Note: the PDK is modified. The flow below ran on ASAP7 with modified .lib files, in which the cells' delays, pin capacitances and power were randomly rescaled. The results are therefore not those of the original ASAP7. The other PDK files (.lef, .gds, wire RC) are unchanged.

## src/rtl/commaalign_gpi_monitor_if.sv

```systemverilog
// Bundles the comma-align monitor's lane inputs and GPIO/status outputs.
interface commaalign_gpi_monitor_if #(
  parameter int NUM_CH = 2
);
  logic [NUM_CH-1:0]   rxcommaalignen_in;
  logic [NUM_CH-1:0]   clr_sticky;
  logic [15:0]         gpi_out;
  logic [NUM_CH-1:0]   sticky_out;
  logic [8*NUM_CH-1:0] rise_cnt;

  modport master (
    output rxcommaalignen_in, clr_sticky,
    input  gpi_out, sticky_out, rise_cnt
  );

  modport slave (
    input  rxcommaalignen_in, clr_sticky,
    output gpi_out, sticky_out, rise_cnt
  );
endinterface

```

## src/rtl/commaalign_gpi_monitor.sv

```systemverilog
// Synchronises per-lane comma-align enables onto GPIO bits (live or stretched),
// with per-lane sticky rise flags and saturating rise counters.
module commaalign_gpi_monitor #(
  parameter int NUM_CH      = 2,
  parameter int CH_BASE     = 2,
  parameter int GPI_OFFSET  = 8,
  parameter int SYNC_STAGES = 2,
  parameter int HOLD_CYCLES = 4,
  parameter int STRETCH_EN  = 1
) (
  input logic                     clk,
  input logic                     rst,
  commaalign_gpi_monitor_if.slave mon
);

  if (NUM_CH < 1 || NUM_CH > 8 || CH_BASE < 0 || GPI_OFFSET < 0 ||
      SYNC_STAGES < 2 || SYNC_STAGES > 4 ||
      HOLD_CYCLES < 1 || HOLD_CYCLES > 255 ||
      STRETCH_EN < 0 || STRETCH_EN > 1 ||
      CH_BASE + GPI_OFFSET + NUM_CH > 16) begin : g_param_err
    $error("commaalign_gpi_monitor: illegal parameter combination");
  end

  localparam int          LSB       = CH_BASE + GPI_OFFSET;
  localparam logic [7:0]  HOLD_LOAD = 8'(HOLD_CYCLES - 1);
  localparam logic [1:0]  ST_IDLE   = 2'd0;
  localparam logic [1:0]  ST_ACTIVE = 2'd1;
  localparam logic [1:0]  ST_HOLD   = 2'd2;

  logic [NUM_CH-1:0]   lane_out;
  logic [NUM_CH-1:0]   lane_sticky;
  logic [8*NUM_CH-1:0] lane_cnt;

  for (genvar i = 0; i < NUM_CH; i++) begin : g_lane
    logic [SYNC_STAGES-1:0] sync_q;
    logic                   prev_q;
    logic                   s;
    logic                   rise;
    logic                   out_q, out_d;
    logic                   sticky_q, sticky_d;
    logic [7:0]             cnt_q, cnt_d;

    always_ff @(posedge clk or posedge rst) begin
      if (rst) begin
        sync_q <= '0;
        prev_q <= 1'b0;
      end else begin
        sync_q <= {sync_q[SYNC_STAGES-2:0], mon.rxcommaalignen_in[i]};
        prev_q <= s;
      end
    end

    assign s    = sync_q[SYNC_STAGES-1];
    assign rise = s & ~prev_q;

    if (STRETCH_EN != 0) begin : g_stretch
      logic [1:0] state_q, state_d;
      logic [7:0] hold_q, hold_d;

      // Re-assertion during HOLD takes priority over counter expiry.
      always_comb begin
        state_d = state_q;
        hold_d  = hold_q;
        case (state_q)
          ST_IDLE:   if (s) state_d = ST_ACTIVE;
          ST_ACTIVE: if (!s) begin
                       state_d = ST_HOLD;
                       hold_d  = HOLD_LOAD;
                     end
          ST_HOLD:   if (s)                state_d = ST_ACTIVE;
                     else if (hold_q == 8'd0) state_d = ST_IDLE;
                     else                  hold_d  = hold_q - 8'd1;
          default:   state_d = ST_IDLE;
        endcase
      end

      always_ff @(posedge clk or posedge rst) begin
        if (rst) begin
          state_q <= ST_IDLE;
          hold_q  <= 8'd0;
        end else begin
          state_q <= state_d;
          hold_q  <= hold_d;
        end
      end

      assign out_d = (state_d != ST_IDLE);
    end else begin : g_live
      assign out_d = s;
    end

    always_comb begin
      sticky_d = rise | (sticky_q & ~mon.clr_sticky[i]);
      cnt_d    = cnt_q;
      if (mon.clr_sticky[i])
        cnt_d = rise ? 8'd1 : 8'd0;
      else if (rise && cnt_q != 8'hFF)
        cnt_d = cnt_q + 8'd1;
    end

    always_ff @(posedge clk or posedge rst) begin
      if (rst) begin
        out_q    <= 1'b0;
        sticky_q <= 1'b0;
        cnt_q    <= 8'd0;
      end else begin
        out_q    <= out_d;
        sticky_q <= sticky_d;
        cnt_q    <= cnt_d;
      end
    end

    assign lane_out[i]         = out_q;
    assign lane_sticky[i]      = sticky_q;
    assign lane_cnt[8*i +: 8]  = cnt_q;
  end

  always_comb begin
    mon.gpi_out              = 16'h0000;
    mon.gpi_out[LSB +: NUM_CH] = lane_out;
  end

  assign mon.sticky_out = lane_sticky;
  assign mon.rise_cnt   = lane_cnt;

endmodule
```

## src/flat_wrapper.sv

```systemverilog
// flat-port wrapper written by rule: the top's interface ports become plain ports
module commaalign_gpi_monitor_flat 
#(
  parameter int NUM_CH      = 2,
  parameter int CH_BASE     = 2,
  parameter int GPI_OFFSET  = 8,
  parameter int SYNC_STAGES = 2,
  parameter int HOLD_CYCLES = 4,
  parameter int STRETCH_EN  = 1
)
  (clk, rst, mon_rxcommaalignen_in, mon_clr_sticky, mon_gpi_out, mon_sticky_out, mon_rise_cnt);
  commaalign_gpi_monitor_if #(.NUM_CH(NUM_CH)) mon_i ();
  input logic clk;
  input logic rst;
  input wire logic [$bits(mon_i.rxcommaalignen_in)-1:0] mon_rxcommaalignen_in;
  input wire logic [$bits(mon_i.clr_sticky)-1:0] mon_clr_sticky;
  output wire logic [$bits(mon_i.gpi_out)-1:0] mon_gpi_out;
  output wire logic [$bits(mon_i.sticky_out)-1:0] mon_sticky_out;
  output wire logic [$bits(mon_i.rise_cnt)-1:0] mon_rise_cnt;
  assign mon_i.rxcommaalignen_in = mon_rxcommaalignen_in;
  assign mon_i.clr_sticky = mon_clr_sticky;
  assign mon_gpi_out = mon_i.gpi_out;
  assign mon_sticky_out = mon_i.sticky_out;
  assign mon_rise_cnt = mon_i.rise_cnt;
  commaalign_gpi_monitor #(.NUM_CH(NUM_CH), .CH_BASE(CH_BASE), .GPI_OFFSET(GPI_OFFSET), .SYNC_STAGES(SYNC_STAGES), .HOLD_CYCLES(HOLD_CYCLES), .STRETCH_EN(STRETCH_EN)) u_core (.clk(clk), .rst(rst), .mon(mon_i));
endmodule
```

## config.mk

```make
export PLATFORM = asap7
export DESIGN_NAME = commaalign_gpi_monitor_flat
export DESIGN_NICKNAME = d
export VERILOG_FILES = /design/src/rtl/commaalign_gpi_monitor_if.sv /design/src/rtl/commaalign_gpi_monitor.sv /design/src/flat_wrapper.sv
export SDC_FILE = /design/constraint.sdc
export NUM_CORES = 1
export LEC_CHECK = 0
export ABC_AREA = 1
export BUFFER_PORTS_ARGS = -buffer_cell BUFx3_ASAP7_75t_R
export CAP_MARGIN = 10
export CORE_ASPECT_RATIO = 1.5
export CORE_MARGIN = 1
export CORE_UTILIZATION = 52
export CORNER = TC
export DETAILED_ROUTE_END_ITERATION = 10
export MAX_ROUTING_LAYER = M5
export PLACE_DENSITY_LB_ADDON = 0.1
export SLEW_MARGIN = 10
export SYNTH_ARGS = -nofsm -noshare
export SYNTH_HDL_FRONTEND = slang
export SYNTH_SLANG_ARGS = --single-unit
export TC_NLDM_LIB_FILES = /design/modified/asap7sc7p5t_AO_RVT_TT_nldm_211120.lib /design/modified/asap7sc7p5t_INVBUF_RVT_TT_nldm_220122.lib /design/modified/asap7sc7p5t_OA_RVT_TT_nldm_211120.lib /design/modified/asap7sc7p5t_SIMPLE_RVT_TT_nldm_211120.lib /design/modified/asap7sc7p5t_SEQ_RVT_TT_nldm_220123.lib
```

## constraint.sdc

```tcl
# times in ps, capacitances in fF
create_clock -name clk -period 210 [get_ports clk]
set_input_delay 21 -clock clk [delete_from_list [all_inputs] [get_ports clk]]
set_output_delay 21 -clock clk [all_outputs]
set_load 0.5 [all_outputs]
```

## asap7_excerpts/config.mk

```make
# Excerpt of asap7/config.mk
# The design's config.mk overrides what is set with ?=.
export DONT_USE_CELLS          = *x1p*_ASAP7* *xp*_ASAP7*
export DONT_USE_CELLS          += SDF* ICG*
export IO_PLACER_H             ?= M4
export IO_PLACER_V             ?= M5
export PLACE_DENSITY ?= 0.60
export MIN_ROUTING_LAYER       ?= M2
export MIN_CLK_ROUTING_LAYER   ?= M4
export MAX_ROUTING_LAYER       ?= M7
```

## asap7_excerpts/tech.lef

```lef
# Excerpt of asap7/lef/asap7_tech_1x_201209.lef
LAYER M1
  TYPE ROUTING ;
  DIRECTION VERTICAL ;
  PITCH 0.036 ;
  WIDTH 0.018 ;
END M1
LAYER M2
  TYPE ROUTING ;
  DIRECTION HORIZONTAL ;
  WIDTH 0.018 ;
  PITCH 0.045 0.036 ;
END M2
LAYER M3
  TYPE ROUTING ;
  DIRECTION VERTICAL ;
  PITCH 0.036 ;
  WIDTH 0.018 ;
END M3
LAYER M4
  TYPE ROUTING ;
  DIRECTION HORIZONTAL ;
  PITCH 0.048 ;
  WIDTH 0.024 ;
END M4
LAYER M5
  TYPE ROUTING ;
  DIRECTION VERTICAL ;
  PITCH 0.048 ;
  WIDTH 0.024 ;
END M5
LAYER M6
  TYPE ROUTING ;
  DIRECTION HORIZONTAL ;
  PITCH 0.064 ;
  WIDTH 0.032 ;
END M6
LAYER M7
  TYPE ROUTING ;
  DIRECTION VERTICAL ;
  PITCH 0.064 ;
  WIDTH 0.032 ;
  TYPE ROUTING ;
  DIRECTION VERTICAL ;
END M7
# Excerpt of asap7/lef/asap7sc7p5t_28_R_1x_220121a.lef
SITE asap7sc7p5t
  CLASS CORE ;
  SIZE 0.054 BY 0.270 ;
END asap7sc7p5t
```

## asap7_excerpts/setRC.tcl

```tcl
# Excerpt of asap7/setRC.tcl
# Resistance in kohm and capacitance in fF, per um of wire. Final timing uses extracted values instead.
set_layer_rc -layer M2 -resistance 4.62311E-02 -capacitance 1.84542E-01
set_layer_rc -layer M3 -resistance 3.63251E-02 -capacitance 1.53955E-01
set_layer_rc -layer M4 -resistance 2.03083E-02 -capacitance 1.89434E-01
set_layer_rc -layer M5 -resistance 1.93005E-02 -capacitance 1.71593E-01
set_layer_rc -layer M6 -resistance 1.18619E-02 -capacitance 1.76146E-01
set_layer_rc -layer M7 -resistance 1.25311E-02 -capacitance 1.47030E-01
set_wire_rc -signal -resistance 3.23151E-02 -capacitance 1.73323E-01
set_wire_rc -clock -resistance 5.13971E-02 -capacitance 1.44549E-01
```

## asap7_excerpts/modified/cells.lib

```liberty
/* Modified .lib (not the original ASAP7 values) */
/* An excerpt, not the whole library; the values are the modified ones that the flow read. It holds,
   for a selection of cell families, the type with the most instances after synthesis of run 1. Some
   cells of the worst setup path after layout of run 1 are included. Some of that path's arcs have
   their delay table, with only the index points near the path's slews and loads. Where several
   tables fit an arc's edges, the slowest sets its delay; tables that set no delay on this path are
   left out. Further tables are examples, with their first few index points only. All files have the
   units and conditions of the first. Other cells, attributes and tables are omitted. */
/* /design/modified/asap7sc7p5t_AO_RVT_TT_nldm_211120.lib (modified) */
library (asap7sc7p5t_AO_RVT_TT_nldm_211120) {
  delay_model : table_lookup;
  capacitive_load_unit (1,ff);
  leakage_power_unit : "1pW";
  time_unit : "1ps";
  voltage_unit : "1V";
  nom_voltage : 0.7;
  lu_table_template (delay_template_7x7_x1) {
    variable_1 : input_net_transition;
    variable_2 : total_output_net_capacitance;
  }
  cell (AOI21x1_ASAP7_75t_R) {
    area : 0.11664;
    leakage_power () {
      value : 85.0625;
    }
    pin (Y) {
      direction : output;
      function : "(!A1 * !B) + (!A2 * !B)";
      max_capacitance : 23.04;
      timing () {
        related_pin : "B";
        timing_sense : negative_unate;
        timing_type : combinational;
        when : "(A1 * !A2)";
        cell_fall (delay_template_7x7_x1) {
          index_1 ("5, 10, 20");
          index_2 ("1.44, 2.88, 5.76");
          values ( \
            "6.03609, 8.61358, 13.6753", \
            "7.24967, 9.89697, 14.9984", \
            "9.4572, 12.2943, 17.4048" \
          );
        }
      }
    }
    pin (A1) {
      direction : input;
      capacitance : 1.09027;
    }
    pin (A2) {
      direction : input;
      capacitance : 0.944023;
    }
    pin (B) {
      direction : input;
      capacitance : 1.11168;
    }
  }
}
/* /design/modified/asap7sc7p5t_INVBUF_RVT_TT_nldm_220122.lib (modified) */
library (asap7sc7p5t_INVBUF_RVT_TT_nldm_211120) {
  lu_table_template (delay_template_7x7_x1) {
    variable_1 : input_net_transition;
    variable_2 : total_output_net_capacitance;
  }
  cell (BUFx2_ASAP7_75t_R) {
    area : 0.0729;
    leakage_power () {
      value : 61.3917;
    }
    pin (Y) {
      direction : output;
      function : "A";
      max_capacitance : 92.16;
      timing () {
        related_pin : "A";
        timing_sense : positive_unate;
        timing_type : combinational;
        cell_rise (delay_template_7x7_x1) {
          index_1 ("5, 10");
          index_2 ("1.44, 2.88, 5.76");
          values ( \
            "14.5682, 17.4205, 22.5603", \
            "16.0975, 18.8898, 24.1238" \
          );
        }
      }
    }
    pin (A) {
      direction : input;
      capacitance : 0.705248;
    }
  }
  cell (INVx1_ASAP7_75t_R) {
    area : 0.04374;
    leakage_power () {
      value : 22.5099;
    }
    pin (Y) {
      direction : output;
      function : "!A";
      max_capacitance : 46.08;
    }
    pin (A) {
      direction : input;
      capacitance : 0.694319;
    }
  }
  cell (INVx2_ASAP7_75t_R) {
    area : 0.05832;
    pin (Y) {
      direction : output;
      function : "!A";
      max_capacitance : 92.16;
      timing () {
        related_pin : "A";
        timing_sense : negative_unate;
        timing_type : combinational;
        cell_rise (delay_template_7x7_x1) {
          index_1 ("10, 20, 40");
          index_2 ("1.44, 2.88, 5.76");
          values ( \
            "4.47085, 6.0412, 9.14803", \
            "5.97818, 8.00237, 11.2215", \
            "8.02921, 10.8451, 15.018" \
          );
        }
      }
    }
    pin (A) {
      direction : input;
      capacitance : 1.33595;
    }
  }
}
/* /design/modified/asap7sc7p5t_OA_RVT_TT_nldm_211120.lib (modified) */
library (asap7sc7p5t_OA_RVT_TT_nldm_211120) {
  lu_table_template (delay_template_7x7_x1) {
    variable_1 : input_net_transition;
    variable_2 : total_output_net_capacitance;
  }
  power_lut_template (power_template_7x7_x1) {
    variable_1 : input_transition_time;
    variable_2 : total_output_net_capacitance;
  }
  cell (OAI21x1_ASAP7_75t_R) {
    area : 0.11664;
    leakage_power () {
      value : 99.4604;
    }
    pin (Y) {
      direction : output;
      function : "(!A1 * !A2) + (!B)";
      max_capacitance : 46.08;
      timing () {
        related_pin : "A2";
        timing_sense : negative_unate;
        timing_type : combinational;
        cell_rise (delay_template_7x7_x1) {
          index_1 ("10, 20, 40");
          index_2 ("11.52, 23.04, 46.08");
          values ( \
            "28.4376, 52.0196, 99.2096", \
            "29.8414, 53.5046, 100.689", \
            "32.7717, 56.3936, 103.38" \
          );
        }
      }
      internal_power () {
        related_pin : "B";
        when : "(!A1 * A2)";
        rise_power (power_template_7x7_x1) {
          index_1 ("5, 10, 20");
          index_2 ("0.72, 1.44");
          values ( \
            "0.265212, 0.268061", \
            "0.257487, 0.262646", \
            "0.25413, 0.255638" \
          );
        }
      }
    }
    pin (A1) {
      direction : input;
      capacitance : 1.346;
    }
    pin (A2) {
      direction : input;
      capacitance : 1.15252;
    }
    pin (B) {
      direction : input;
      capacitance : 1.51333;
    }
  }
}
/* /design/modified/asap7sc7p5t_SIMPLE_RVT_TT_nldm_211120.lib (modified) */
library (asap7sc7p5t_SIMPLE_RVT_TT_nldm_211120) {
  lu_table_template (delay_template_7x7_x1) {
    variable_1 : input_net_transition;
    variable_2 : total_output_net_capacitance;
  }
  power_lut_template (power_template_7x7_x1) {
    variable_1 : input_transition_time;
    variable_2 : total_output_net_capacitance;
  }
  cell (AND2x2_ASAP7_75t_R) {
    area : 0.08748;
    leakage_power () {
      value : 98.8588;
    }
    pin (Y) {
      direction : output;
      function : "(A * B)";
      max_capacitance : 92.16;
      timing () {
        related_pin : "A";
        timing_sense : positive_unate;
        timing_type : combinational;
        cell_rise (delay_template_7x7_x1) {
          index_1 ("5, 10, 20");
          index_2 ("1.44, 2.88, 5.76");
          values ( \
            "11.5767, 13.7115, 17.4204", \
            "12.2984, 14.4267, 18.1499", \
            "13.6737, 15.7984, 19.5121" \
          );
        }
      }
    }
    pin (A) {
      direction : input;
      capacitance : 0.613824;
    }
    pin (B) {
      direction : input;
      capacitance : 0.668429;
    }
  }
  cell (NAND2x1_ASAP7_75t_R) {
    area : 0.08748;
    leakage_power () {
      value : 40.1436;
    }
    pin (Y) {
      direction : output;
      function : "(!A) + (!B)";
      max_capacitance : 46.08;
      timing () {
        related_pin : "A";
        timing_sense : negative_unate;
        timing_type : combinational;
        cell_rise (delay_template_7x7_x1) {
          index_1 ("5, 10");
          index_2 ("0.72, 1.44");
          values ( \
            "9.33939, 12.0072", \
            "10.8833, 13.6386" \
          );
        }
      }
    }
    pin (A) {
      direction : input;
      capacitance : 1.34665;
    }
    pin (B) {
      direction : input;
      capacitance : 1.34685;
    }
  }
  cell (NOR2x1_ASAP7_75t_R) {
    area : 0.08748;
    leakage_power () {
      value : 39.3901;
    }
    pin (Y) {
      direction : output;
      function : "(!A * !B)";
      max_capacitance : 46.08;
      internal_power () {
        related_pin : "B";
        rise_power (power_template_7x7_x1) {
          index_1 ("5, 10");
          index_2 ("0.72, 1.44, 2.88");
          values ( \
            "0.134568, 0.137205, 0.1391", \
            "0.130301, 0.13436, 0.135485" \
          );
        }
      }
    }
    pin (A) {
      direction : input;
      capacitance : 1.27173;
    }
    pin (B) {
      direction : input;
      capacitance : 1.29182;
    }
  }
  cell (NOR2x2_ASAP7_75t_R) {
    area : 0.1458;
    pin (Y) {
      direction : output;
      function : "(!A * !B)";
      max_capacitance : 92.16;
      timing () {
        related_pin : "A";
        timing_sense : negative_unate;
        timing_type : combinational;
        cell_rise (delay_template_7x7_x1) {
          index_1 ("10, 20");
          index_2 ("1.44, 2.88, 5.76");
          values ( \
            "6.12186, 7.75107, 10.9518", \
            "7.45321, 9.27293, 12.4978" \
          );
        }
        cell_fall (delay_template_7x7_x1) {
          index_1 ("80, 160, 320");
          index_2 ("1.44, 2.88");
          values ( \
            "13.599, 16.3873", \
            "18.4157, 22.2475", \
            "25.1843, 30.2104" \
          );
        }
      }
      timing () {
        related_pin : "B";
        timing_sense : negative_unate;
        timing_type : combinational;
        cell_fall (delay_template_7x7_x1) {
          index_1 ("5, 10, 20");
          index_2 ("5.76, 11.52");
          values ( \
            "8.30295, 13.581", \
            "9.24022, 14.5495", \
            "11.2093, 16.4853" \
          );
        }
      }
    }
    pin (A) {
      direction : input;
      capacitance : 2.4521;
    }
    pin (B) {
      direction : input;
      capacitance : 2.60455;
    }
  }
  cell (OR3x1_ASAP7_75t_R) {
    area : 0.08748;
    leakage_power () {
      value : 53.3447;
    }
    pin (Y) {
      direction : output;
      function : "(A) + (B) + (C)";
      max_capacitance : 46.08;
      timing () {
        related_pin : "A";
        timing_sense : positive_unate;
        timing_type : combinational;
        cell_rise (delay_template_7x7_x1) {
          index_1 ("5, 10, 20");
          index_2 ("0.72, 1.44, 2.88");
          values ( \
            "12.1073, 14.8921, 20.1844", \
            "13.6322, 16.4118, 21.7124", \
            "16.2484, 19.0347, 24.3412" \
          );
        }
      }
    }
    pin (A) {
      direction : input;
      capacitance : 0.745301;
    }
    pin (B) {
      direction : input;
      capacitance : 0.696858;
    }
    pin (C) {
      direction : input;
      capacitance : 0.697218;
    }
  }
  cell (TIEHIx1_ASAP7_75t_R) {
    area : 0.04374;
    leakage_power () {
      value : 0.359502;
    }
    pin (H) {
      direction : output;
      function : "1";
    }
  }
  cell (XOR2x2_ASAP7_75t_R) {
    area : 0.16038;
    leakage_power () {
      value : 95.718;
    }
    pin (Y) {
      direction : output;
      function : "(A * !B) + (!A * B)";
      max_capacitance : 92.16;
      timing () {
        related_pin : "A";
        timing_sense : positive_unate;
        timing_type : combinational;
        when : "!B";
        cell_rise (delay_template_7x7_x1) {
          index_1 ("5, 10, 20");
          index_2 ("1.44, 2.88, 5.76");
          values ( \
            "12.3186, 14.4077, 17.9882", \
            "12.9637, 15.0514, 18.6319", \
            "14.1598, 16.2378, 19.8058" \
          );
        }
      }
    }
    pin (A) {
      direction : input;
      capacitance : 0.837962;
    }
    pin (B) {
      direction : input;
      capacitance : 0.884548;
    }
  }
}
/* /design/modified/asap7sc7p5t_SEQ_RVT_TT_nldm_220123.lib (modified) */
library (asap7sc7p5t_SEQ_RVT_TT_nldm_220123) {
  lu_table_template (delay_template_7x7) {
    variable_1 : input_net_transition;
    variable_2 : total_output_net_capacitance;
  }
  power_lut_template (passive_power_template_7x1) {
    variable_1 : input_transition_time;
  }
  cell (DFFASRHQNx1_ASAP7_75t_R) {
    area : 0.37908;
    leakage_power () {
      value : 201.988;
    }
    pin (QN) {
      direction : output;
      function : "IQN";
      max_capacitance : 46.08;
      timing () {
        related_pin : "CLK";
        timing_sense : non_unate;
        timing_type : rising_edge;
        cell_fall (delay_template_7x7) {
          index_1 ("20, 40, 80");
          index_2 ("1.44, 2.88, 5.76");
          values ( \
            "37.298, 42.6607, 50.5852", \
            "40.6403, 46.0046, 53.9315", \
            "45.4891, 50.8549, 58.784" \
          );
        }
      }
    }
    pin (CLK) {
      direction : input;
      capacitance : 0.486044;
      internal_power () {
        when : "(!D * !RESETN * !SETN * !QN)";
        rise_power (passive_power_template_7x1) {
          index_1 ("5, 10");
          values ( \
            "0.152198, 0.150542" \
          );
        }
      }
    }
    pin (D) {
      direction : input;
      capacitance : 0.589763;
    }
    pin (RESETN) {
      direction : input;
      capacitance : 0.776779;
    }
    pin (SETN) {
      direction : input;
      capacitance : 1.13342;
    }
    ff (IQN,IQNN) {
      clear : "!SETN";
      clocked_on : "CLK";
      next_state : "!D";
      preset : "!RESETN";
    }
  }
}
```

# results with the modified .lib
## After elaboration in Yosys (flattened, before gate mapping)

Cells that the tools add are included.

- Flip-flop bits (word level): 46
- Input port bits: 6
- Output and inout bits: 34

- Add/subtract/negate cells: 4
- Equal/unequal tests: 12
- Muxes and demuxes: 24
- Bitwise logic cells: 10
- Reduce and logical (&&, ||, !) cells: 14

Operators with widths:

| kind | count |
|---|---|
| $mux W8 | 10 |
| $pmux W8 S2 | 2 |
| $add A8 B1 Y8 const B | 2 |
| $logic_not A8 Y1 | 2 |
| $mux W2 | 8 |
| $ne A8 B8 Y1 const B | 2 |
| $sub A8 B1 Y8 const B | 2 |
| $ne A2 B2 Y1 const B | 6 |
| $pmux W2 S3 | 2 |
| $reduce_bool A2 Y1 | 6 |
| $reduce_and A4 Y1 | 2 |
| $and A1 B1 Y1 | 4 |
| $eq A2 B1 Y1 const B | 2 |
| $eq A2 B2 Y1 const B | 2 |
| $logic_not A2 Y1 | 2 |
| $not A1 Y1 | 4 |
| $logic_and A1 B1 Y1 | 2 |
| $mux W1 | 2 |
| $or A1 B1 Y1 | 2 |

## Depth between registers and ports, before layout

Gate-level depths: netlist of run 1.

- Depth after elaboration: 5
- Depth in mapped cells: 8
- Gate-level depth less buffers: 7

## Least setup slack after synthesis of run 1

No wires, ideal clock.

- Path kind: register to register
- Start: register u_core.g_lane[0].g_stretch.hold_q[1]
- End: register u_core.g_lane[0].g_stretch.hold_q[6]
- Setup time: 10.8 ps
- Arrival: 128.1 ps
- Data required time: 199.2 ps
- Slack: 71.1 ps
- Stages on the path, launching flop included: 8
- Path buffers: 1
- Period minus slack after synthesis: 138.9 ps
- Path through: DFFASRHQNx1 -> AND2x4 -> AND2x4 -> AOI21x1 -> OAI21x1 -> BUFx12f -> NOR2x2 -> NOR2x2

- Word-level cells in the longest chain between the ends: 4
- Elaborated cells on any way between the ends: 7
- Classes of those cells: add/sub (1); eq/ne (1); mux (3); reduce/logical (2)

RTL lines:

| what | RTL line | source |
|---|---|---|
| start, declared | commaalign_gpi_monitor.sv:58 | `logic [7:0] hold_q, hold_d;` |
| start signal, assigned | commaalign_gpi_monitor.sv:83 | `hold_q <= hold_d;` |
| $sub A8 B1 Y8 | commaalign_gpi_monitor.sv:72 | `else hold_d = hold_q - 8'd1;` |
| $mux W8 | commaalign_gpi_monitor.sv:71 | `else if (hold_q == 8'd0) state_d = ST_IDLE;` |
| $mux W8 | commaalign_gpi_monitor.sv:70 | `ST_HOLD: if (s) state_d = ST_ACTIVE;` |
| $pmux W8 S2 | commaalign_gpi_monitor.sv:64 | `case (state_q)` |

Several ways; a longest one is shown, not always the timed one. The select of a mux whose other input is x is not followed.
A chain may end at the register's enable or synchronous reset.

## Worst setup path after layout of run 1

- Start: register u_core.g_lane[0].g_stretch.state_q[0]
- End: register u_core.g_lane[0].g_stretch.hold_q[6]

- Word-level cells in the longest chain between the ends: 3
- Elaborated cells on any way between the ends: 8
- Classes of those cells: eq/ne (5); mux (1); reduce/logical (2)

RTL lines:

| what | RTL line | source |
|---|---|---|
| start, declared | commaalign_gpi_monitor.sv:57 | `logic [1:0] state_q, state_d;` |
| start signal, assigned | commaalign_gpi_monitor.sv:82 | `state_q <= state_d;` |
| $eq A2 B2 Y1 or $eq A2 B1 Y1 (tied branches) | commaalign_gpi_monitor.sv:64 |  |
| $ne A2 B2 Y1 (no source line) or $reduce_bool A2 Y1 (tied branches) | - |  |
| $reduce_and A4 Y1 (no source line) | - |  |

Several ways; a longest one is shown, not always the timed one.

## The excerpt's cells in the synthesized netlist of run 1

Cells by type:

| cell | count | area (sq um) |
|---|---|---|
| INVx1 | 71 | 3.106 |
| DFFASRHQNx1 | 46 | 17.438 |
| OAI21x1 | 39 | 4.549 |
| NOR2x1 | 37 | 3.237 |
| AOI21x1 | 26 | 3.033 |
| NOR2x2 | 22 | 3.208 |
| BUFx2 | 19 | 1.385 |
| AND2x2 | 18 | 1.575 |
| NAND2x1 | 5 | 0.437 |
| INVx2 | 4 | 0.233 |
| XOR2x2 | 2 | 0.321 |
| OR3x1 | 2 | 0.175 |
| TIEHIx1 | 1 | 0.044 |
| types not in the excerpt (12) | 51 | 5.409 |
| all cells | 343 | 44.148 |

## Worst setup path after layout of run 1, arc by arc

With extracted wires. A load is pins plus wire; the timer also models wire resistance, so a delay can differ from the table's value at that load.

- Path kind: register to register
- Launch clock arrival: 48.9 ps

Arcs:

| cell | pins | edge in and out | input wire delay (ps) | input transition (ps) | fanout | output load (fF) | arc delay (ps) | arrival at the output (ps) |
|---|---|---|---|---|---|---|---|---|
| DFFASRHQNx1 | CLK to QN | rise to fall | 0.0 | 21.5 | 3 | 3.50 | 44.5 | 93.4 |
| INVx2 | A to Y | fall to rise | 0.2 | 25.6 | 2 | 3.19 | 9.1 | 102.7 |
| NOR2x2 | B to Y | rise to fall | 0.2 | 11.0 | 7 | 11.29 | 13.9 | 116.8 |
| INVx2 | A to Y | fall to rise | 1.2 | 27.0 | 3 | 3.46 | 9.6 | 127.6 |
| AOI21x1 | B to Y | rise to fall | 0.3 | 11.9 | 2 | 2.62 | 9.8 | 137.7 |
| OAI21x1 | A2 to Y | fall to rise | 0.2 | 15.6 | 10 | 23.46 | 52.2 | 190.1 |
| NOR2x2 | A to Y | rise to fall | 3.5 | 116.4 | 1 | 2.61 | 18.3 | 212.0 |
| NOR2x2 | A to Y | fall to rise | 0.3 | 19.2 | 1 | 0.99 | 6.8 | 219.0 |

- Arrival: 219.2 ps
- Data required time: 249.5 ps
- Slack: 30.3 ps

# results with the modified .lib
==> qor.txt, run 1 <==
Status = finished clean
Vias per cell = 5.414
Cell Int Power = 0.2064 mW
Clock Latency Late Sink = 50 ps
Clk sinks = 46
Arrival @ worst endpoint = 219 ps
Chip height = 13.29 um
Gr usage total = 8.892%
Io pins = 40
Tmin final = 179.7 ps
R2r setup slk = 30 ps
Maximum VDD drop = 2.953 mV
Post-layout util = 61.42%
Detail Placement HPWL = 498.9 um
Synth warnings = 1
NetSw = 0.2326 mW
Routed WL = 649 um
Largest net degree at the start of global routing = 47
Yosys cell types = 25
Hold Path Origin = mon_rxcommaalignen_in[0]
Die Area = 126.5 sq um
Share of total power in the clock network = 29.4%
WP data required = 249 ps
Combinational share of power = 34.9%
Clock Skew = 3.274 ps
Critical Path Sink Type = flop
Yosys top cell by area = DFFASRHQNx1
Unrepaired setup endpoints after global routing = false
Vias in the first global route = 2737
Post-CTS Setup Bufs = 0
Sw frac = 52.98%
1st-iter DRT viols = 43
Setup TNS = 0 ps
Via count = 2723
Core Region = 82.49 sq um
LEAKAGE = 20.31 nW
Fin crit share = 85.58%
CTS buffer count = 5
Starting density of the core = 53.52%
Final Hold Viols = 0
Reg2reg start = u_core.g_lane[0].g_stretch.state_q[0]
Top-area cell type share of the netlist area = 39.50%
Final GP Congestion = 0.5716
Power Density = 8665 nW/um^2
Synthesis-to-finish area growth = 14.76%
Mean routed wirelength per cell = 1.290 um
Reg power frac = 35.7%
Pwr Total = 0.4390 mW
Slew headroom = 63.62%
Final net count = 426
Antenna Cells = 0
Final setup vio count = 0
CP max FO = 10
Gr ovfl total = 0
Pre-CTS WS = 34.77 ps
Post-synthesis cell count = 343
CTS Buffer Depth = 2
H-Tree Depth = 2
Crit start category = flop
Seq/Total Area, Yosys = 39.50%
Share of cells above drive strength 1 = 24.47%
Synth Cell Area = 44.15 sq um
Die width = 9.523 um
Post-DRT Antenna Nets = 0
Site Rows = 41
Synth area leaders = DFFASRHQNx1, OAI21x1, NOR2x1
Final worst setup slack = 30.27 ps
DRT Pass-1 Iters = 3
PortBufs = 25
Syn avg cell area = 0.1287 sq um
Crit Path Class = reg2reg
Hold Slack = 2.931 ps
Clock Pin Slew Worst Setup and Hold Paths = 21 ps
CTS tree = built
Post-route DRC = 0
Class of the worst hold path = in2reg
Final Max Slew Viols = 0
Global-route wire length before repair = 1142 um
Number of max-cap violations = 0
FMAX = 5564 MHz
Synthesized flop and latch total = 46
Least-Margin Pin Slew = 116.4 ps
Root buf cell = BUFx4
Crit path from = u_core.g_lane[0].g_stretch.state_q[0]
-- power by group through the flow --
stage / registers, mW / clock network, mW / logic [mW]
floorplan: 0.155 / 0 / 0.143
global placement: 0.160 / 0 / 0.150
detailed placement: 0.161 / 0 / 0.151
CTS: 0.157 / 0.134 / 0.154
global route: 0.159 / 0.139 / 0.164
finish: 0.157 / 0.129 / 0.153
-- cell type report --
| class | instances | area [sq um] |
|---|---|---|
| tie cells | 60 | 2.624 |
| multi-input cells | 196 | 21.04 |
| well taps | 82 | 2.391 |
| clock inverters | 2 | 0.1458 |
| inverters | 76 | 3.412 |
| clock buffers | 6 | 0.6269 |
| fillers | 499 | 31.83 |
| flip-flops and latches | 46 | 17.44 |
| repair buffers | 35 | 2.989 |
-- registers in the layout, summed over array words and instances, names as in the netlist --
register / cells
u_core.g_lane.cnt_q: 16
u_core.g_lane.g_stretch.state_q: 4
u_core.g_lane.g_stretch.hold_q: 16
u_core.g_lane.prev_q: 2
u_core.g_lane.out_q: 2
u_core.g_lane.sticky_q: 2
u_core.g_lane.sync_q: 4
-- cells by family (layout without fill, tap and decap cells) --
kind of cell | count (synthesis) | after routing | synth area share [%]
DFF | 46 | 46 | 39.50
other | 2 | 60 | 0.1982
xor gates and xnor gates | 2 | 2 | 0.7266
AOI/OAI and AO/OA | 85 | 85 | 21.47
and+or+nand+nor | 109 | 109 | 25.46
buffers and inverters | 99 | 119 | 12.65
-- per-layer routing --
layer,wire [um],track usage (%),up-vias
M7,0,-,-
M6,0,-,0
M5,19,1.997,0
M4,37,1.941,26
M3,362,15.50,78
M2,230,13.38,1488
M1,-,-,1131
-- worst paths after layout --
check,to,cells after the start
max in group asynchronous,u_core.g_lane[0].g_stretch.hold_q[0],4
max reg2reg,u_core.g_lane[0].g_stretch.hold_q[6],7
min,u_core.g_lane[0].sync_q[0],3
min in group asynchronous,u_core.g_lane[0].sticky_q,4
min reg2reg,u_core.g_lane[1].sync_q[1],1
max,u_core.g_lane[0].g_stretch.hold_q[6],7
-- synthesized netlist by cell type --
master       instances
INVx2                4
NOR2x2              22
NOR2x1              37
BUFx6f               1
AND2x2              18
OA211x2              4
OAI21x1             39
AOI21x1             26
BUFx4f               1
AND4x1               1
BUFx2               19
INVx1               71
TIEHIx1              1
AO21x1              14
TIELOx1              1
OA21x2               2
NAND2x2              2
INVx3                1
BUFx12f              2
AND3x1              17
XOR2x2               2
NAND2x1              5
OR3x1                2
DFFASRHQNx1         46
AND2x4               5
-- cells in the final DEF (no fill, tap or decap), drive strengths merged --
cell	instances
INV	78
NOR2	59
DFFASRHQN	46
TIEHI	46
BUF	41
OAI21	39
AOI21	26
AND2	23
AND3	17
AO21	14
TIELO	14
NAND2	7
OA211	4
XOR2	2
OA21	2
OR3	2
AND4	1
-- metrics by stage --
stage | instance area (sq um) | cells
final | 50.67 | 503
after global routing | 50.67 | 503
after CTS | 50.59 | 502
after detailed placement | 49.24 | 486
after global placement | 49.24 | 486
after floorplan | 46.69 | 401
-- timing repair --
action | 4_1_cts | 5_1_grt
hold endpoints to repair | 8 | 3
hold buffers | 8 | 1
gates resized for setup | 0 | 0
-- critical path, stage by stage (launching register included) --
cell	delay, ps
DFFASRHQNx1	44
INVx2	9
NOR2x2	14
INVx2	10
AOI21x1	10
OAI21x1	52
NOR2x2	18
NOR2x2	7
No activity file was read; power rests on OpenSTA's default activity.
==> run 2: changes to the inputs <==
- MAX_ROUTING_LAYER: M5 -> default
# results with the modified .lib
==> qor.txt, run 2 (synthesis gave the netlist of run 1 again) <==
Status = finished clean
Crit Path Class = reg2reg
Least-Margin Pin Slew = 116.2 ps (-0.2065 ps)
Routed WL = 628 um (-3.2%)
Clock Latency Late Sink = 50 ps (about the same)
Final GP Congestion = 0.5243 (-8.3%)
CP max FO = 10 (unchanged)
Worst R2R End = u_core.g_lane[0].g_stretch.hold_q[6]
Power Density = 8526 nW/um^2 (-1.6%)
CP top delay family = compound AO/OA/AOI/OAI gates
Share of cells above drive strength 1 = 24.47% (unchanged)
Synthesis-to-finish area growth = 14.80% (about the same)
Die Area = 126.5 sq um (unchanged)
DRT Pass-1 Iters = 4 (+1)
Unrepaired setup endpoints after global routing = false
Worst hold stages = 3 (unchanged)
Vias per cell = 5.433 (+0.37%)
Area of the multi-input gates = 21.04 sq um (unchanged)
Core Region = 82.49 sq um (unchanged)
Tmin final = 177.0 ps (-2.748 ps)
CP max-delay cell = OAI21x1
CP most frequent cell = NOR2x2
CTS tree = built
Clock Skew = 3.222 ps (-0.05249 ps)
Most frequent cells in the layout = INVx1, DFFASRHQNx1, TIEHIx1
Hold Path Origin = mon_rxcommaalignen_in[0]
Routed M3 length = 344 um (-5.0%)
Chip height = 13.29 um (unchanged)
Resize count post-CTS = 0 (unchanged)
Die width = 9.523 um (unchanged)
Post-DRT Antenna Nets = 0 (unchanged)
Fin crit share = 84.28% (-1.3 points)
Mean routed wirelength per cell = 1.249 um (-3.2%)
Slew headroom = 63.69% (+0.064 points)
R2r setup slk = 33 ps (+3 ps)
Starting density of the core = 53.52% (unchanged)
Filler cells = 495 (-0.80%)
Crit start category = flop
Post-route DRC = 0 (unchanged)
FF-to-FF path depth = 7 (unchanged)
Post-route cell area = 50.68 sq um (about the same)
Largest net degree at the start of global routing = 47 (unchanged)
Crit path from = u_core.g_lane[0].g_stretch.state_q[0]
Worst path cell trace = INVx2 > NOR2x2 > INVx2 > AOI21x1 > OAI21x1 > NOR2x2 > NOR2x2
Most common cell after layout, fill and taps aside = INVx1
Gr usage total = 6.816% (-2.1 points)
FF+latch area = 17.44 sq um (unchanged)
Root buf cell = BUFx4
Maximum VDD drop = 2.694 mV (-8.8%)
Regs by FF count = u_core.g_lane.cnt_q: 16 flops, u_core.g_lane.g_stretch.hold_q: 16 flops
M4 Wirelength = 40 um (+8.1%)
Via count = 2733 (+0.37%)
Final Hold Viols = 0 (unchanged)
Critical Path Sink Type = flop
Final Max Slew Viols = 0 (unchanged)
Worst Hold End = u_core.g_lane[0].sync_q[0]
Reg2reg start = u_core.g_lane[0].g_stretch.state_q[0]
LEAKAGE = 20.32 nW (about the same)
Detail Placement HPWL = 499.1 um (about the same)
Top routing layer in use = M5
Arrival @ worst endpoint = 217 ps (-3 ps)
PortBufs = 25 (unchanged)
Class of the worst hold path = in2reg
Vias in the first global route = 2811 (+2.7%)
CTS buffer count = 5 (unchanged)
Clock Pin Slew Worst Setup and Hold Paths = 22 ps (about the same)
Clk sinks = 46 (unchanged)
Gr ovfl total = 0 (unchanged)
Site Rows = 41 (unchanged)
Critical path's largest stage delay = 52 ps (about the same)
Crit path buf inv count = 2 (unchanged)
Final net count = 427 (+0.23%)
Global-route wire length before repair = 1145 um (+0.26%)
Post-layout util = 61.44% (about the same)
H-Tree Depth = 2 (unchanged)
Dpl cell area = 49.32 sq um (+0.18%)
Antenna Cells = 0 (unchanged)
WP data required = 250 ps (about the same)
Number of max-cap violations = 0 (unchanged)
1st-iter DRT viols = 41 (-4.7%)
Io pins = 40 (unchanged)
M2 wire length = 220 um (-4.3%)
FMAX = 5650 MHz (+1.6%)
CTS Buffer Depth = 2 (unchanged)
Final setup vio count = 0 (unchanged)
Setup TNS = 0 ps (unchanged)
run 2: cell count changes in the layout (fill, tap and decap cells not counted):
cell   previous run  this run
INVx3             3         2
BUFx3            25        26
run 2: worst max-delay path by stage:
stage                                                 to  slack (ps)  depth (start not counted)
global placement    u_core.g_lane[0].g_stretch.hold_q[6]          38                          7
floorplan           u_core.g_lane[0].g_stretch.hold_q[6]          71                          7
global route        u_core.g_lane[0].g_stretch.hold_q[6]          27                          7
CTS                 u_core.g_lane[0].g_stretch.hold_q[6]          33                          7
finish              u_core.g_lane[0].g_stretch.hold_q[6]          33                          7
detailed placement  u_core.g_lane[0].g_stretch.hold_q[6]          37                          7
run 2: through the flow:
stage	cells	total power, mW	hold WS, ps	setup WS [ps]
2_1_floorplan	401	0.2978	14.88	71.12
3_3_place_gp	487	0.3107	26.31	38.08
3_5_place_dp	487	0.3121	26.93	37.07
4_1_cts	502	0.4374	0.03807	33.43
5_1_grt	503	0.4559	0.1485	26.69
6_report	503	0.4321	2.593	33.02
run 2: repair_timing:
item	in CTS	in global routing
setup buffers	0	0
hold buffers	8	1
hold endpoints to repair	8	1
run 2: worst reg2reg max path: cells and delay by family, from the launching register on:
family / cells / stage delay [ps]
AO/OA/AOI/OAI: 2 / 62
flip-flops: 1 / 44
AND/OR/NAND/NOR: 3 / 41
buffers and inverters: 2 / 19
run 2: cell type report:
class / count / area share, %
Clock buffer: 6 / 1.237
Clock inverter: 1 / 0.1438
Inverter: 76 / 6.732
Multi-Input combinational cell: 196 / 41.51
Sequential cell: 46 / 34.41
Tap cell: 82 / 4.718
Tie cell: 60 / 5.178
Timing Repair Buffer: 36 / 6.070
run 2: report_power, final:
group | switching [mW] | internal, mW
Combinational | 0.112 | 0.0420
Sequential | 0.0312 | 0.125
Clock | 0.0835 | 0.0386
Total | 0.227 | 0.205
run 2: layer usage:
metal | track usage, % | vias to the layer above
M1 | - | 1132
M2 | 12.80 | 1489
M3 | 15.65 | 85
M4 | 2.237 | 27
M5 | 2.259 | 0
M6 | 0 | 0
M7 | 0 | -
==> run 3: changes to the inputs <==
- clock period: 210 -> 180 ps (I/O delays scaled with it)
# results with the modified .lib
==> qor.txt, run 3 (synthesis gave the netlist of run 1 again) <==
Gr usage total = 6.918% (+0.10 points)
Crit start category = flop
R2r setup slk = 15 ps (-18 ps)
CP most frequent cell = AND2x4
Post-CTS Setup Bufs = 0 (unchanged)
Root buf cell = BUFx4
Clock Latency Late Sink = 50 ps (about the same)
Filler cells = 483 (-2.4%)
Power Density = 9893 nW/um^2 (+16%)
Gr ovfl total = 0 (unchanged)
Crit Path Class = reg2reg
Post-DRT Antenna Nets = 0 (unchanged)
CTS buffer count = 5 (unchanged)
Detail Placement HPWL = 515.9 um (+3.4%)
CTS Buffer Depth = 2 (unchanged)
Most common cell after layout, fill and taps aside = INVx1
Placed cells = 491 (+0.82%)
Hold Path Origin = mon_clr_sticky[1]
Io pins = 40 (unchanged)
Chip height = 13.29 um (unchanged)
Class of the worst hold path = in2reg
Die width = 9.523 um (unchanged)
WP data required = 221 ps (-28 ps)
Clk sinks = 46 (unchanged)
Die Area = 126.5 sq um (unchanged)
Unrepaired setup endpoints after global routing = false
Final Max Slew Viols = 0 (unchanged)
Starting density of the core = 53.52% (unchanged)
LEAKAGE = 20.64 nW (+1.6%)
H-Tree Depth = 2 (unchanged)
CTS tree = built
Area of the multi-input gates = 21.04 sq um (unchanged)
Number of max-cap violations = 0 (unchanged)
Mean routed wirelength per cell = 1.294 um (+3.7%)
Clock Pin Slew Worst Setup and Hold Paths = 24 ps (+2 ps)
Site Rows = 41 (unchanged)
Final GP Congestion = 0.5440 (+3.8%)
Arrival @ worst endpoint = 207 ps (-10 ps)
Most frequent cells in the layout = INVx1, DFFASRHQNx1, TIEHIx1
Share of cells above drive strength 1 = 25.23% (+0.77 points)
CP max-delay cell = DFFASRHQNx1
Vias per cell = 5.471 (+0.68%)
Core Region = 82.49 sq um (unchanged)
Post-layout util = 62.07% (+0.64 points)
Tmin final = 165.5 ps (-11.50 ps)
Pwr Total = 0.5066 mW (+17%)
CP max FO = 10 (unchanged)
Largest net degree at the start of global routing = 47 (unchanged)
Via count = 2790 (+2.1%)
Critical Path Sink Type = flop
Synthesis-to-finish area growth = 15.98%
DRT Pass-1 Iters = 4 (unchanged)
Routed WL = 660 um (+5.1%)
Crit path from = u_core.g_lane[1].g_stretch.hold_q[1]
Fin crit share = 91.93% (+7.7 points)
Crit path buf inv count = 0 (-2)
Slew headroom = 71.83% (+8.1 points)
Critical path's largest stage delay = 45 ps (-7 ps)
Final setup vio count = 0 (unchanged)
CP top delay family = simple AND/OR/NAND/NOR gates
Antenna Cells = 0 (unchanged)
Setup TNS = 0 ps (unchanged)
Worst path cell trace = AND2x4 > AND2x4 > AOI21x1 > OAI21x1 > NOR2x1 > NOR2x2
FF+latch area = 17.44 sq um (unchanged)
Post-route DRC = 0 (unchanged)
PortBufs = 25 (unchanged)
Final net count = 433 (+1.4%)
Clock Skew = 3.786 ps (+0.5646 ps)
CTS Hold Bufs = 10 (+2)
Regs by FF count = u_core.g_lane.cnt_q: 16 flops, u_core.g_lane.g_stretch.hold_q: 16 flops
Least-Margin Pin Slew = 90.13 ps (-26.07 ps)
Final Non-Filler Cells = 510 (+1.4%)
Vias in the first global route = 2769 (-1.5%)
Maximum VDD drop = 3.093 mV (+15%)
Status = finished clean
FMAX = 6043 MHz (+7.0%)
Global-route wire length before repair = 1166 um (+1.8%)
Reg2reg start = u_core.g_lane[1].g_stretch.hold_q[1]
1st-iter DRT viols = 55 (+34%)
Final Hold Viols = 0 (unchanged)
Resize count post-CTS = 0 (unchanged)
-- run 3: per-stage QoR --
stage / area (sq um) / worst slack [ps] / hold WS (ps)
3_5_place_dp: 49.73 / 16.64 / 23.95
2_1_floorplan: 46.69 / 41.12 / 11.88
3_3_place_gp: 49.73 / 18.01 / 23.96
5_1_grt: 51.21 / 9.607 / 5.356
4_1_cts: 51.13 / 15.07 / 0.02217
6_report: 51.21 / 14.52 / 6.379
-- run 3: cell type report --
class / count / share of cell area, %
Multi-Input combinational cell: 196 / 41.09
Sequential cell: 46 / 34.05
Timing Repair Buffer: 42 / 7.090
Inverter: 76 / 6.663
Tie cell: 60 / 5.125
Tap cell: 82 / 4.670
Clock buffer: 5 / 0.9966
Clock inverter: 3 / 0.3132
-- run 3: report_power, final --
| group | switching, mW | internal, mW | total [mW] |
|---|---|---|---|
| clock | 0.103 | 0.0379 | 0.141 |
| sequential | 0.0352 | 0.146 | 0.181 |
| combinational | 0.133 | 0.0514 | 0.185 |
| total | 0.272 | 0.235 | 0.507 |
-- run 3: path summary, 6_finish.rpt --
kind                                                         to  cells past startpoint
setup / recovery           u_core.g_lane[1].g_stretch.hold_q[0]                      6
hold / removal                        u_core.g_lane[1].cnt_q[6]                      5
setup reg to reg           u_core.g_lane[1].g_stretch.hold_q[0]                      6
hold reg to reg                      u_core.g_lane[0].sync_q[1]                      1
max in group asynchronous  u_core.g_lane[0].g_stretch.hold_q[1]                      4
min in group asynchronous             u_core.g_lane[0].cnt_q[2]                      4
-- run 3: metal layers --
layer | track usage (%) | vias up | wire [um]
M1 | - | 1145 | -
M6 | 0 | 0 | 0
M3 | 15.89 | 106 | 370
M2 | 13.67 | 1512 | 231
M5 | 1.801 | 0 | 17
M4 | 2.039 | 27 | 40
M7 | 0 | - | 0
-- run 3: worst min-delay path: stages --
cell	delay (ps)
BUFx2	12
BUFx3	14
AO21x1	11
OAI21x1	5
OA21x2	8
